<file path="config.mk">
export PLATFORM = ihp-sg13g2
export DESIGN_NAME = la_readout
export DESIGN_NICKNAME = d
export VERILOG_FILES = /design/src/rtl/la_readout.sv
export SDC_FILE = /design/constraint.sdc
export NUM_CORES = 1
export LEC_CHECK = 0
export ABC_AREA = 1
export BUFFER_PORTS_ARGS = -buffer_cell sg13g2_buf_2
export CAP_MARGIN = 20
export CORE_ASPECT_RATIO = 0.5
export CORE_UTILIZATION = 34
export CTS_CLUSTER_DIAMETER = 120
export DETAILED_ROUTE_END_ITERATION = 16
export GPL_ROUTABILITY_DRIVEN = 0
export PLACE_DENSITY_LB_ADDON = 0.3
export SYNTH_ARGS = -nofsm -noshare
export SYNTH_HDL_FRONTEND = slang
export SYNTH_SLANG_ARGS = --single-unit
</file>
<file path="constraint.sdc">
create_clock -name clk_50M -period 2.51 [get_ports clk_50M]
set_input_delay 0.6275 -clock clk_50M [delete_from_list [all_inputs] [get_ports clk_50M]]
set_output_delay 0.6275 -clock clk_50M [all_outputs]
set_load 0.01 [all_outputs]
</file>
<file path="src/rtl/la_readout.sv">
// Streams a decimated window of the LA capture RAM onto a valid/ready sample stream.
// Latency: rd_addr one cycle after start, first sample 2+RD_LAT cycles after start, then gapless.
// Backpressure: reads are issued only against free FIFO credit, so at most RD_LAT+2 samples are outstanding.

// Small FIFO whose head sits in an output register; an empty FIFO loads the head directly.
// Latency: one cycle from push to head_vld.
// Backpressure: none internally; the caller must never push into a full FIFO.
module la_readout_fifo #(
  parameter int W     = 9,
  parameter int DEPTH = 3,
  parameter int CW    = $clog2(DEPTH + 1)
) (
  input  logic          clk,
  input  logic          rst,
  input  logic          push_vld,
  input  logic [W-1:0]  push_dat,
  input  logic          pop,
  output logic          head_vld,
  output logic [W-1:0]  head_dat,
  output logic [CW-1:0] cnt
);
  localparam int QD = DEPTH - 1;
  localparam int PW = (QD > 1) ? $clog2(QD) : 1;

  logic [W-1:0]  mem [QD];
  logic [PW-1:0] wr_ptr, rd_ptr;
  logic [CW-1:0] q_cnt;
  logic          load_head, q_pop, bypass, q_push;

  function automatic logic [PW-1:0] ptr_inc(input logic [PW-1:0] p);
    return (p == PW'(QD - 1)) ? '0 : p + PW'(1);
  endfunction

  assign load_head = !head_vld || pop;
  assign q_pop     = load_head && (q_cnt != '0);
  assign bypass    = load_head && (q_cnt == '0) && push_vld;
  assign q_push    = push_vld && !bypass;
  assign cnt       = q_cnt + CW'(head_vld);

  always_ff @(posedge clk or posedge rst) begin
    if (rst) begin
      wr_ptr   <= '0;
      rd_ptr   <= '0;
      q_cnt    <= '0;
      head_vld <= 1'b0;
      head_dat <= '0;
    end else begin
      if (q_push) wr_ptr <= ptr_inc(wr_ptr);
      if (q_pop)  rd_ptr <= ptr_inc(rd_ptr);
      q_cnt <= q_cnt + CW'(q_push) - CW'(q_pop);
      if (load_head) begin
        head_vld <= q_pop || bypass;
        if (q_pop)       head_dat <= mem[rd_ptr];
        else if (bypass) head_dat <= push_dat;
      end
    end
  end

  always_ff @(posedge clk) begin
    if (q_push) mem[wr_ptr] <= push_dat;
  end
endmodule

module la_readout #(
  parameter int ADDR_W = 17,
  parameter int DATA_W = 8,
  parameter int RD_LAT = 1
) (
  input  logic              clk_50M,
  input  logic              rst,
  input  logic              start,
  input  logic [ADDR_W-1:0] base_addr,
  input  logic [ADDR_W-1:0] length,
  input  logic [2:0]        step,
  output logic [ADDR_W-1:0] rd_addr,
  input  logic [DATA_W-1:0] rd_data,
  output logic [DATA_W-1:0] out_data,
  output logic              out_valid,
  input  logic              out_ready,
  output logic              out_last,
  output logic              busy,
  output logic              done
);
  localparam int DEPTH = RD_LAT + 2;
  localparam int CW    = $clog2(DEPTH + 1) + 1;

  typedef enum logic [1:0] {IDLE, RUN, DRAIN} state_t;
  state_t state, state_nxt;

  logic [ADDR_W-1:0] addr_q, len_q, issued, captured;
  logic [2:0]        step_q;
  logic [RD_LAT:0]   tag_sr;
  logic [CW-1:0]     inflight, fifo_cnt;
  logic [DATA_W:0]   head_dat;
  logic              pop, accept, issue, done_nxt, cap_last;

  // Bit 0 is aligned with rd_addr, bit RD_LAT with the matching rd_data.
  always_comb begin
    inflight = '0;
    for (int i = 0; i <= RD_LAT; i++) inflight = inflight + CW'(tag_sr[i]);
  end

  assign pop      = out_valid && out_ready;
  assign cap_last = (captured == len_q - ADDR_W'(1));
  assign busy     = (state != IDLE);
  assign out_data = head_dat[DATA_W-1:0];
  assign out_last = out_valid && head_dat[DATA_W];

  always_comb begin
    state_nxt = state;
    accept    = 1'b0;
    issue     = 1'b0;
    done_nxt  = 1'b0;
    case (state)
      IDLE: begin
        if (start) begin
          if (length == '0) begin
            done_nxt = 1'b1;
          end else begin
            accept    = 1'b1;
            issue     = 1'b1;
            state_nxt = RUN;
          end
        end
      end
      RUN: begin
        if (issued == len_q) state_nxt = DRAIN;
        // A pop this cycle frees a slot in time for the new read's data.
        else issue = (fifo_cnt + inflight) < (CW'(DEPTH) + CW'(pop));
      end
      default: ;
    endcase
    if (state != IDLE && pop && out_last) begin
      state_nxt = IDLE;
      done_nxt  = 1'b1;
    end
  end

  always_ff @(posedge clk_50M or posedge rst) begin
    if (rst) begin
      state    <= IDLE;
      rd_addr  <= '0;
      addr_q   <= '0;
      len_q    <= '0;
      step_q   <= '0;
      issued   <= '0;
      captured <= '0;
      tag_sr   <= '0;
      done     <= 1'b0;
    end else begin
      state  <= state_nxt;
      done   <= done_nxt;
      tag_sr <= {tag_sr[RD_LAT-1:0], issue};
      if (accept) begin
        len_q    <= length;
        step_q   <= step;
        issued   <= ADDR_W'(1);
        captured <= '0;
        rd_addr  <= base_addr;
        addr_q   <= base_addr + (ADDR_W'(1) << step);
      end else begin
        if (issue) begin
          rd_addr <= addr_q;
          addr_q  <= addr_q + (ADDR_W'(1) << step_q);
          issued  <= issued + ADDR_W'(1);
        end
        if (tag_sr[RD_LAT]) captured <= captured + ADDR_W'(1);
      end
    end
  end

  la_readout_fifo #(
    .W    (DATA_W + 1),
    .DEPTH(DEPTH),
    .CW   (CW)
  ) u_fifo (
    .clk     (clk_50M),
    .rst     (rst),
    .push_vld(tag_sr[RD_LAT]),
    .push_dat({cap_last, rd_data}),
    .pop     (pop),
    .head_vld(out_valid),
    .head_dat(head_dat),
    .cnt     (fifo_cnt)
  );
endmodule

</file>
==> results.md, run 1 <==
- The run finished, with violations left.
- The final reports fail on fanout limit.
- For this run, design rule violations remaining after detail routing come to 0.
- Summed over all cells, the static leakage comes to approximately 1500 nW.
- The first-pass detailed-route iteration total is 4.
- Buffers placed on the I/O ports in this run total 77.
- The die covers 53900 um^2.
- The synthesized netlist contains 34 unique library cells.
- The final net count is 1094.
- The first global-routing pass estimated 40300 um of wire.
- The clock drives 126 sinks.
- The total of cells resized after clock tree synthesis is 0.
- The worst hold path depth is 0.
- Setup violations remaining at the end of the flow were counted as 0.
- The cell depth of the worst flop-to-flop path is 17.
- The number of global-route vias before repair came to 6278.
- The average wire length per cell after detail routing is 24.0 um.
- Setup repair after global routing left no endpoint under its margin.
- TritonCTS built the clock tree.
- In this run the critical register-to-register path is launched from len_q[0].
- For this run, the number of Yosys warnings is 1.
- For the worst setup path, the data required time is 2.75 ns.
- The share of the Yosys chip area taken by registers is 0.476.
- The clock power share is 0.286.
- The class of the worst hold path is flop to flop.
- The post-CTS clock slew at the launch and capture registers of the worst setup and hold paths is 0.02 ns.
- The clock period minus final worst setup slack is 2.20 ns.
- Of the total power, the share spent switching nets is 0.277.
- The part of the total power dissipated in combinational logic is 0.267.
- The H-tree generated during clock tree synthesis spans 5 levels.
- The root buffer selected by CTS is sg13g2_buf_8.
- The max-fanout violation count came to 1.
- The sort of element at the end of the critical path is a flop.
- The final worst clock skew is 0.0210 ns.
- The total routing usage reported by global routing is 0.0623.
- The fraction of layout instances using a drive strength above 1 is 0.178.
- Synthesis inferred 126 register bits.
- Wire segments on Metal4 add up to 825 um in the final route.
- Summed over all nets, the switching power comes to 2.56 mW.
- The internal power of the cells is 6.69 mW.
- For this block, wires on Metal2 add up to 13700 um.
- The pin count of the biggest net entering global routing is 17.
- The mapped cell area is 13000 um^2.
- Detailed placement finished with a half-perimeter wire length of 19500 um.
- The highest clock rate is 454 MHz.
- The arrival time of data at the critical path endpoint is between 2 and 2.5 ns.
- The number of cells produced by synthesis is around 870.
- The x dimension of the die is 311 um.
- The total negative slack for setup checks is 0 ns.
- IR analysis of the VDD net gives a maximum drop of 16.0 mV.
- The number of placed I/O pins is 78.
- The final cycle utilization of the critical path is 0.877.
- The startpoint of the most critical hold path is tag_sr[0].
- The minimum setup slack among reg-to-reg paths is 0.31 ns.
- The number of max-slew violations in the final report is 0.
- After global routing the overflow that remains totals 0.
- The final count of hold timing violations is 0.
- The relative max-transition margin is 0.869.
- The share of total power dissipated in sequential elements is 0.447.
- The clock reaches the later pin of the worst-skew pair after between 0.3 and 0.4 ns.
- The placement row count is 36.
- In this run, the number of DRC markers left after iteration 0 of detailed routing was 253.
- The total via count in the routed design is between 6k and 7k.
- The floorplan step defined a core boundary enclosing 37500 um^2.
- Among all flip-flop cells after synthesis, the most frequent one is sg13g2_dfrbpq_1.
- The highest routing layer actually used is Metal4.
- The quantity of hold-fixing buffers added after cts is 0.
- The maximum buffer depth of the clock tree is 3.
- For hold timing, the worst endpoint is tag_sr[1].
- In the layout the commonest cells are sg13g2_dfrbpq_1, sg13g2_inv_1, sg13g2_nor2_1, sg13g2_nand2_1, sg13g2_buf_2.
- The initial core utilization is 0.346.
- In this run the power density over the cells is roughly 600 nW/um^2.
- The final worst-path setup slack is 0.308 ns.
- The worst-case setup slack after placement is 0.0647 ns.
- The post-CTS setup buffer count is 0.
- The per-instance average area after synthesis is between 10 and 15 um^2.
- STA classifies the critical path startpoint as a flop.
- In this run, CTS created clock tree buffers numbering 49.
- The transition time of the tightest slew-check pin is 0.329 ns.
- The area growth from synthesis to final layout is 18.9%.
- By startpoint and endpoint, the worst setup path is classified as flop to flop.
- The largest fanout of any net on the critical path is 3.
- Wire segments on Metal3 add up to about 10000 um in the final route.
- The per-cell via count in the routed design is 5.87.
- The number of tapcells is 0.
- The repair_antennas step left the layout with diodes totalling 0.
- The detail route stage leaves a number of antenna-violating nets equal to 0.
- The die is about 170 um tall.
- The number of antenna violations at the first check in global routing is 0.
- Leaving out fill and tap cells, the most frequent cell in the layout is sg13g2_dfrbpq_1.
- In this run the critical register-to-register path is captured at u_fifo.head_dat[8].
- The routed design has 25000 um of wire.
- The number of max-cap violations is 0.
## per-layer routing
metal	up-vias	track usage
Metal5	-	0
Metal4	0	0.00333
Metal3	101	0.0966
Metal2	2738	0.156
Metal1	3299	-
## cells by family (layout without fill, tap and decap cells)
family                 Yosys count  count (layout)  synth area share
AO/OA/AOI/OAI                  161             161             0.127
XOR/XNOR                        64              64            0.0716
buffers and inverters          163             318            0.0827
flip-flops                     126             126             0.476
multiplexers                     4               4           0.00560
other                            1              18          0.000560
AND/OR/NAND/NOR                354             354             0.236
## flip-flops by register name (all words and copies together), names as in the netlist, 2 cells and up
| signal | cells |
|---|---|
| issued | 17 |
| len_q | 17 |
| captured | 17 |
| u_fifo.q_cnt | 3 |
| u_fifo.head_dat | 9 |
| rd_addr | 17 |
| tag_sr | 2 |
| addr_q | 17 |
| u_fifo.mem | 18 |
| state | 2 |
| step_q | 3 |
## per-stage QoR
| step | std cells | area (um^2) | hold WS, ns | util | total power [mW] |
|---|---|---|---|---|---|
| after floorplan | 890 | 13100 | 0.201 | - | 5.90 |
| after global placement | 994 | 13900 | 0.208 | 0.371 | 6.59 |
| after detailed placement | 994 | 13900 | 0.212 | 0.371 | 6.64 |
| after CTS | 1045 | 15400 | 0.214 | 0.411 | 9.34 |
| after global routing | 1045 | 15400 | 0.226 | 0.411 | 9.82 |
| final | 1045 | 15400 | 0.213 | 0.411 | 9.25 |
## final cells by class
cell class	instances	area, um^2
Clock buffer	49	1500
Clock inverter	2	10.9
Fill cell	2335	22100
Inverter	124	699
Multi-Input combinational cell	583	5720
Sequential cell	126	6170
Tie cell	18	131
Timing Repair Buffer	143	1180
## cell usage after synthesis, types with 2 or more instances
| master | n | area share |
|---|---|---|
| sg13g2_a221oi_1 | 28 | 0.031 |
| sg13g2_nor2_2 | 14 | 0.012 |
| sg13g2_and2_1 | 5 | 0.0035 |
| sg13g2_buf_4 | 3 | 0.0034 |
| sg13g2_inv_1 | 114 | 0.048 |
| sg13g2_a21oi_1 | 59 | 0.041 |
| sg13g2_inv_2 | 9 | 0.0050 |
| sg13g2_nand4_1 | 12 | 0.010 |
| sg13g2_mux2_1 | 4 | 0.0056 |
| sg13g2_nor2_1 | 98 | 0.055 |
| sg13g2_nor2b_1 | 19 | 0.013 |
| sg13g2_nor3_2 | 7 | 0.0088 |
| sg13g2_nand3_1 | 17 | 0.012 |
| sg13g2_o21ai_1 | 57 | 0.040 |
| sg13g2_nor3_1 | 53 | 0.037 |
| sg13g2_xnor2_1 | 52 | 0.058 |
| sg13g2_nor4_1 | 6 | 0.0050 |
| sg13g2_buf_1 | 33 | 0.018 |
| sg13g2_nand2_2 | 21 | 0.018 |
| sg13g2_a21o_1 | 5 | 0.0049 |
| sg13g2_a22oi_1 | 12 | 0.010 |
| sg13g2_buf_8 | 2 | 0.0036 |
| sg13g2_dfrbpq_1 | 126 | 0.48 |
| sg13g2_nand2b_1 | 15 | 0.010 |
| sg13g2_xor2_1 | 12 | 0.013 |
| sg13g2_nand2_1 | 82 | 0.046 |
## worst max-delay path, cell delays in order (launching register included)
cell and delay, ns:
sg13g2_dfrbpq_1 0.22, sg13g2_nor2_1 0.14, sg13g2_nand3_1 0.19, sg13g2_nor2_2 0.12
sg13g2_nand2_2 0.07, sg13g2_nor2_1 0.11, sg13g2_nand2_2 0.08, sg13g2_nor2_2 0.08
sg13g2_nand2_2 0.07, sg13g2_nor2_2 0.08, sg13g2_nand2_2 0.07, sg13g2_nor2_2 0.07
sg13g2_nand2b_1 0.12, sg13g2_xnor2_1 0.13, sg13g2_xnor2_1 0.10, sg13g2_nor4_1 0.18
sg13g2_nand2b_2 0.12, sg13g2_o21ai_1 0.12
## power groups by stage
stage | Clock (mW) | Sequential (mW) | Combinational (mW)
after floorplan | 0 | 4.06 | 1.84
after global placement | 0 | 4.15 | 2.44
after detailed placement | 0 | 4.17 | 2.48
after CTS | 2.69 | 4.15 | 2.50
after global routing | 2.80 | 4.21 | 2.80
final | 2.65 | 4.14 | 2.47
## how the worst max path moves through the flow
stage                         start            endpoint  slack, ns
after floorplan             step[2]          addr_q[16]       0.24
after global placement      step[0]          addr_q[16]       0.20
after detailed placement    step[0]          addr_q[16]       0.06
after CTS                  len_q[0]  u_fifo.head_dat[8]       0.30
after global routing      len_q[14]           addr_q[8]       0.06
final                      len_q[0]  u_fifo.head_dat[8]       0.31
(Power assumes the default switching activity.)
==> run 2: changes to the inputs <==
--- a/config.mk
+++ b/config.mk
@@ -7,8 +7,8 @@
 export LEC_CHECK = 0
 export ABC_AREA = 1
 export BUFFER_PORTS_ARGS = -buffer_cell sg13g2_buf_2
-export CAP_MARGIN = 20
 export CORE_ASPECT_RATIO = 0.5
+export CORE_MARGIN = 35
 export CORE_UTILIZATION = 34
 export CTS_CLUSTER_DIAMETER = 120
 export DETAILED_ROUTE_END_ITERATION = 16
==> run 2 against run 1 <==
Compared with the run above:
- the run still ends with fanout limit unresolved
- non-clock buffer count is 1 higher
- power up 0.43%
- utilization grew 1.1 points
- final cell count hardly changed
- setup slack worse by 0.029 ns
- first-iteration DRC count fell by 1.6%
- hold slack better by 0.016 ns
- sequential share of layout area is essentially flat
- critical path depth unchanged
- combinational power about the same
- clock power barely moved
- cell area hardly changed
==> results.md, run 2 (synthesized netlist as in run 1, its figures left out) <==
- Summed over all nets, the half-perimeter wirelength after detailed placement is between 20000 and 25000 um.
- In this run the power density over the cells is about 600 nW/um^2.
- In this run the static leakage power is 1410 nW.
- The highest cell delay on the worst timing path is about 0.25 ns.
- The overall overflow remaining after global route is 0.
- At the pin with the least slew margin, the transition time is ~0.28 ns.
- For this configuration, the core starts out at a cell density of 0.355.
- VDD sags by at most around 13 mV.
- Across the placement rows, the number of tap cells is 0.
- The first-pass detailed-route iteration total is 4.
- The proportion of total power due to net switching is 0.280.
- The number of H-tree branching levels is 5.
- The arrival time of data at the critical path endpoint is 2.46 ns.
- The flow ran to the end, but the final reports show violations.
- Summed over all nets, the switching power comes to 2.60 mW.
- The core box area is 36500 um^2.
- Of the total power, registers draw 0.447.
- The number of hold buffers added after CTS was 0.
- From synthesis to final layout, the design area changed by 18.9%.
- For this run, global-route usage on Metal2 was measured as 0.118.
- The total via count in the routed design is 6177.
- The relative max-transition margin is 0.889.
- The filler cells instantiated in the layout total 2255.
- The slowest cell on the critical path is sg13g2_dfrbpq_1.
- The number of antenna violations at the first check in global routing was 0.
- The tightest min-delay check is of the flop to flop type.
- For this run, global-route usage on Metal3 was measured as 0.0817.
- After detailed routing, the number of remaining DRC violations is 0.
- The number of flip-flops in the largest register is 18.
- Buffers inserted during clock tree synthesis total 49.
- The part of the total power dissipated in combinational logic is 0.266.
- The number of max-slew violations in the final report is 0.
- The clock power share is 0.286.
- In the layout the commonest cells are sg13g2_dfrbpq_1, sg13g2_inv_1, sg13g2_nor2_1, sg13g2_nand2_1, sg13g2_buf_2.
- Across every metal layer, demand over resource in global routing totals 0.0489.
- Timing would allow up to 448 MHz.
- The vertical extent of the die is 208 um.
- For this block, the initial DRC count from the detailed router was between 200 and 250.
- Once detail routing completed, the nets flagged for antenna violations numbered 0.
- The share of the core filled with cells in the final layout is 0.422.
- Along the worst path, the maximum fanout reaches 5.
- The final cycle utilization of the critical path is 0.889.
- The clock insertion delay at the later pin of the skew report is 0.37 ns.
- The total negative slack for setup checks is 0 ns.
- The per-cell via count in the routed design is between 5 and 6.
- The final net count is 1095.
- STA classifies the critical path startpoint as a flop.
- The class of the most critical setup path is flop to flop.
- The first global-routing pass estimated ~42000 um of wire.
- The placement row count is 35.
- The number of global-route vias before repair is 6457.
- The internal power of the cells is 6.69 mW.
- Clock-pin slew was measured on the worst setup and hold paths at 0.02 ns.
- Setup violations remaining at the end of the flow were counted as 0.
- After global routing, the most crowded layer is Metal2.
- The number of placed I/O pins is 78.
- Leaving out fill and tap cells, the most frequent cell in the layout is sg13g2_dfrbpq_1.
- Port buffering added 77 buffers.
- The sum of routed wire length over all layers is roughly 27000 um.
- The total of cells resized after clock tree synthesis is 0.
- In this run the post-CTS setup repair buffer count came out at 0.
- The final reports fail on fanout limit.
- The pin count of the biggest net entering global routing is 17.
- The clock passes through at most 3 buffers.
- The tree is rooted in a sg13g2_buf_8.
- The register name with the most flops is u_fifo.mem.
- The final worst clock skew is about 0.011 ns.
- The number of max-cap violations is 0.
- The full die area is 72000 um^2.
- Final hold analysis gives a worst-case slack of 0.228 ns.
- The sort of element at the end of the critical path is a flop.
- Setup repair after global routing left no endpoint under its margin.
- The max-fanout violation count is 1.
- The fraction of layout instances using a drive strength above 1 is 0.178.
- The x dimension of the die is 346 um.
- The critical path goes through nor2_1, nand3_1, nor2_2, nand2_2, nor2_1, nand2_2, nor2_2, nand2_2, nor2_2, nand2_2, nor2_2, nand2b_1, xnor2_1, xnor2_1, nor4_1, nand2b_2, o21ai_1.
- Overall power consumption after layout is estimated at 9.29 mW.
- The required time of the critical path is 2.73 ns.
- The number of antenna diodes in the final layout is 0.
- The final count of hold timing violations came to 0.
- The clock period minus final worst setup slack is 2.23 ns.
- For this run, global-route usage on Metal4 was measured as 0.
- The TritonCTS clock tree is done.
- Dividing the detail-routed wire length by the instance count gives 25.7 um.
- Clock tree synthesis found a total of 126 sinks.
-- run 2: cell types whose count changed in the layout (fill, tap and decap cells not counted) --
cell / change
sg13g2_buf_1: +1
-- run 2: final cells by class --
class	count	area, um^2	area share
sequential	126	6170	0.400
clock buffer	49	1500	0.0975
clock inverter	2	10.9	0.000706
tie	18	131	0.00847
inverter	124	699	0.0453
timing repair buffer	144	1190	0.0773
multi-input combinational	583	5720	0.371
-- run 2: metal layers --
layer | routed length [um] | vias up | part of all wire
Metal1 | - | 3304 | -
Metal4 | 283 | 0 | 0.011
Metal3 | 11900 | 63 | 0.44
Metal2 | 14700 | 2810 | 0.55
Metal5 | 0 | - | 0
-- run 2: power groups by stage --
stage               sequential, mW  combinational (mW)  clock [mW]
floorplan                     4.06                1.84           0
global placement              4.18                2.47           0
detailed placement            4.19                2.49           0
CTS                           4.17                2.51        2.69
global route                  4.23                2.81        2.79
finish                        4.16                2.47        2.66
-- run 2: worst paths after layout --
kind	slack (ns)	depth (start not counted)	startpoint	end
min reg2reg	0.23	0	tag_sr[0]	tag_sr[1]
min	0.23	0	tag_sr[0]	tag_sr[1]
max reg2reg	0.28	17	len_q[0]	u_fifo.head_dat[8]
max in group asynchronous	1.41	4	rst	u_fifo.head_dat[5]
max	0.28	17	len_q[0]	u_fifo.head_dat[8]
min in group asynchronous	0.53	2	rst	issued[10]
-- run 2: worst max-delay path, delay by kind of cell (launching register included) --
family                    cells  cell delay (ns)
and+or+nand+nor              14             1.49
DFF                           1             0.25
xor gates and xnor gates      2             0.23
AOI/OAI and AO/OA             1             0.11
-- run 2: stage by stage --
stage	instances	setup WS, ns	cell area [um^2]
final	1046	0.279	15400
after global routing	1046	0.0526	15400
after CTS	1046	0.288	15400
after detailed placement	995	0.115	13900
after global placement	995	0.180	13900
after floorplan	890	0.240	13100
==> run 3: changes to the inputs <==
--- a/config.mk
+++ b/config.mk
@@ -5,7 +5,7 @@
 export SDC_FILE = /design/constraint.sdc
 export NUM_CORES = 1
 export LEC_CHECK = 0
-export ABC_AREA = 1
+export ABC_AREA = 0
 export BUFFER_PORTS_ARGS = -buffer_cell sg13g2_buf_2
 export CORE_ASPECT_RATIO = 0.5
 export CORE_MARGIN = 35
==> run 3 against run 2 <==
Compared with the run above:
- the run still ends with fanout limit unresolved
- critical endpoint is now len_q[13]
- count of clock-buffer cells in the layout unchanged
- clock skew down 0.0037 ns
- wire length down 2.9%
- non-clock buffer count down 7
- fmax up 7.7%
- utilization up 0.19 points
- synthesized cell count down 12%
==> results.md, run 3 <==
- The routed layout has ~5.6k vias.
- The total area inside the core boundary comes to approximately 38000 um^2.
- The final worst clock skew is 0.00740 ns.
- On the worst path, the slowest cell contributes a delay of 0.28 ns.
- The endpoint of the worst-slack reg-to-reg timing path is rd_addr[10].
- The mapped cell area is about 13000 um^2.
- The checks that failed: fanout limit.
- The total negative slack for setup checks is 0 ns.
- The root buffer selected by CTS is sg13g2_buf_16.
- The critical path crosses 9 cells after its start point.
- The final worst-path setup slack is around 0.44 ns.
- Summed over all instances, the cell type with the most area after synthesis is sg13g2_dfrbpq_1.
- The clock sink total is between 100 and 150.
- The sort of element at the end of the critical path is a flop.
- For the pin with the worst max-slew slack, the measured transition is 0.424 ns.
- The minimum setup slack among reg-to-reg paths is 0.61 ns.
- The compound-cell area share of the yosys netlist is 0.0924.
- Counting flops per register, the top entry is u_fifo.mem.
- Measured along the x axis, the die boundary spans 349 um.
- The number of max-slew violations in the final report came to 0.
- The initial core utilization is 0.348.
- The slowest cell on the critical path is sg13g2_nor4_1.
- Compared with the post-synthesis result, the final layout area differs by 21.8%.
- Of the total synthesized cell area, the portion taken by XOR and XNOR cells is 0.0990.
- The die covers about 73000 um^2.
- For this run, the post-layout net count is 958.
- Data on the critical path is required at its endpoint by ~2.7 ns.
- The per-cell via count in the routed design is slightly above 6.
- The class of the most critical setup path is primary input to flop.
- The final cycle utilization of the critical path is 0.826.
- Summing all multi-input logic gate instances after layout gives approximately 6000 um^2.
- The per-instance average area after synthesis is 17.2 um^2.
- The post-CTS clock slew at the launch and capture registers of the worst setup and hold paths is 0.02 ns.
- The layout filler cell count is 2240.
- The cell area power density is 445 nW/um^2.
- The internal power of the cells totals 5.89 mW.
- After synthesis, the cell types taking the most area are sg13g2_dfrbpq_1, sg13g2_mux2_1, sg13g2_xnor2_1.
- The initial detailed-routing violation count is 208.
- Across the placement rows, the number of tap cells is 0.
- The number of flip-flops in the largest register is 18.
- The fraction of layout instances using a drive strength above 1 is 0.168.
- The worst-case setup slack after placement is 0.0910 ns.
- The maximum buffer depth of the clock tree is 3.
- The routed design has 26100 um of wire.
- The number of register bits inferred by synthesis is 126.
- The launching instance or port of the critical path is length[13].
- The number of different library cells used by synthesis comes to 38.
- Static timing analysis puts the maximum clock frequency at between 400 and 500 MHz.
- The wire length of the first global-routing pass is 41000 um.
- The TritonCTS clock tree is done.
- The post-CTS setup buffer count is 0.
- The vertical extent of the die is 209 um.
- The number of antenna violations at the first check in global routing is 0.
- The quantity of I/O buffers inserted on ports is 77.
- The number of cells on the worst reg-to-reg path is 10.
- In this run the tightest slew margin relative to its limit is 0.831.
- sg13g2_dfrbpq_1 is the most common cell in the netlist.
- The worst hold path was traced through 0 stages.
- The number of max-cap violations is 0.
- Once placement completed, the tool counted placed cells totaling roughly 860.
- At the worst endpoint, the arrival time is 2.23 ns.
- Counting the buffers created by CTS gives 49.
- The run finished, with violations left.
- The pin count of the biggest net entering global routing is 17.
- The clock period minus final worst setup slack is 2.07 ns.
- The count of placed standard cells in the final layout, fillers left out is approximately 900.
- In the layout the commonest cells are sg13g2_dfrbpq_1, sg13g2_buf_2, sg13g2_nor2_1, sg13g2_mux2_1, sg13g2_o21ai_1.
- The total power is 7.15 mW.
- The share of total power dissipated in the clock network is 0.522.
- The number of routed nets with antenna violations is 0.
- The worst register-to-register path begins at tag_sr[1].
- The quantity of hold-fixing buffers added after cts is 0.
- Grouping stages by cell kind, the critical path spends the most delay in simple AND/OR/NAND/NOR gates.
- The share of the core filled with cells in the final layout is 0.424.
- Setup violations remaining at the end of the flow were counted as 0.
- Detailed placement finished with a half-perimeter wire length of 20400 um.
- Registers take 6170 um^2.
- The top cell type's share of synthesized area is 0.468.
- The number of cells produced by synthesis is 766.
- The worst-case vdd ir drop is roughly 11 mV.
- After synthesis, the largest family of logic cells by area is simple AND/OR/NAND/NOR gates.
- Of all nets on the critical path, the largest fanout is 8.
- The max-fanout violation count is 1.
- The clock insertion delay at the later pin of the skew report is around 0.28 ns.
- The antenna diode count is 0.
- Summed over all cells, the static leakage comes to 1490 nW.
- The min-delay analysis places its worst path in the category flop to flop.
- The commonest cells after synthesis are sg13g2_dfrbpq_1, sg13g2_nor2_1, sg13g2_mux2_1, sg13g2_o21ai_1, sg13g2_nand2_1.
- Walking the worst path, the cells encountered are buf_2, nor4_1, nand4_1, nor4_1, or2_1, buf_8, buf_8, buf_1, mux2_1.
- The simple-gate share of the synthesized area is 0.182.
- For this run, the total global-route usage over all layers was measured as 0.0470.
- For this design the total switching power over the nets is 1.26 mW.
- The path with the worst hold slack has its endpoint at tag_sr[1].
- The combined buffer and inverter count along the critical path is 4.
- The number of placed I/O pins is 78.
- For this run the aggregate overflow at the end of global routing stands at 0.
- The worst setup path is launched from a primary input.
- Of the total power, combinational logic draws 0.068.
- For this run, the number of Yosys warnings is 1.
- The post-synthesis mux area share is 0.0895.
- The total of cells resized after clock tree synthesis is 0.
- The most common cell after layout, fill and taps aside is sg13g2_dfrbpq_1.
- After detailed routing, the average wire length per cell comes to 28.7 um.
- The startpoint of the most critical hold path is tag_sr[0].
- The pre-antenna-repair detailed-routing pass consisted of 4 iterations.
- The number of global-route vias before repair is approximately 6.1k.
- The clock tree synthesis step divided the H-tree into 5 levels.
- Of the total power, the share spent switching nets is 0.176.
- The placement row count is 36.
- The share of total power dissipated in sequential elements is 0.409.
- The final count of hold timing violations is 0.
- Setup repair after global routing left no endpoint under its margin.
- The sequential element share of the synthesized area is 0.468.
- The most common flop cell mapped by yosys is sg13g2_dfrbpq_1.
- The final routed DRC violation total is 0.
-- run 3: changes by cell type after synthesis, moves of 14 or more --
cell             delta
sg13g2_a21oi_1     -31
sg13g2_a221oi_1    -14
sg13g2_buf_2       +18
sg13g2_inv_1       -80
sg13g2_mux2_1      +60
sg13g2_nand2_1     -27
sg13g2_nand2_2     -21
sg13g2_nor2_1      -28
sg13g2_nor2_2      -14
sg13g2_nor3_1      -37
sg13g2_xor2_1      +32
-- run 3: through the flow --
stage | instance area [um^2] | hold slack [ns]
2_1_floorplan | 13300 | 0.231
3_3_place_gp | 13800 | 0.255
3_5_place_dp | 13800 | 0.254
4_1_cts | 16100 | 0.245
5_1_grt | 16100 | 0.258
6_report | 16100 | 0.258
-- run 3: final cells by class --
class / instances / area share
tie cells: 18 / 0.00813
inverters: 34 / 0.0116
multi-input cells: 543 / 0.380
clock inverters: 2 / 0.000677
clock buffers: 49 / 0.138
flip-flops and latches: 126 / 0.384
repair buffers: 137 / 0.0769
-- run 3: power groups by stage --
stage               Sequential, mW  Clock, mW  Combinational [mW]
CTS                           2.93       3.77               0.496
global placement              2.94          0               0.487
detailed placement            2.94          0               0.495
finish                        2.92       3.73               0.488
floorplan                     2.90          0               0.389
global route                  2.94       3.87               0.542
-- run 3: logic make-up (layout without fill, tap and decap cells) --
group,after synthesis,in the layout
xor+xnor,90,90
mux,65,65
buf+inv,96,222
simple gates,267,267
flops,126,126
other cells,1,18
compound gates,121,121
-- run 3: how the worst max path moves through the flow --
stage	to	slack, ns
floorplan	len_q[0]	0.67
global placement	rd_addr[4]	0.24
detailed placement	len_q[1]	0.09
CTS	len_q[13]	0.38
global route	len_q[13]	0.27
finish	len_q[13]	0.44
-- run 3: worst reg2reg max path, delay by kind of cell (launching register included) --
| kind | cells | stage delay [ns] |
|---|---|---|
| AOI/OAI and AO/OA | 2 | 0.45 |
| buffers and inverters | 4 | 0.66 |
| muxes | 2 | 0.28 |
| DFF | 1 | 0.23 |
| and+or+nand+nor | 2 | 0.15 |
-- run 3: routing by layer --
layer	GRT usage	routed length, um	vias up	part of all wire
Metal5	0	0	-	0
Metal4	0	441	0	0.017
Metal3	0.0741	11100	55	0.43
Metal2	0.118	14600	2558	0.56
Metal1	-	-	2994	-
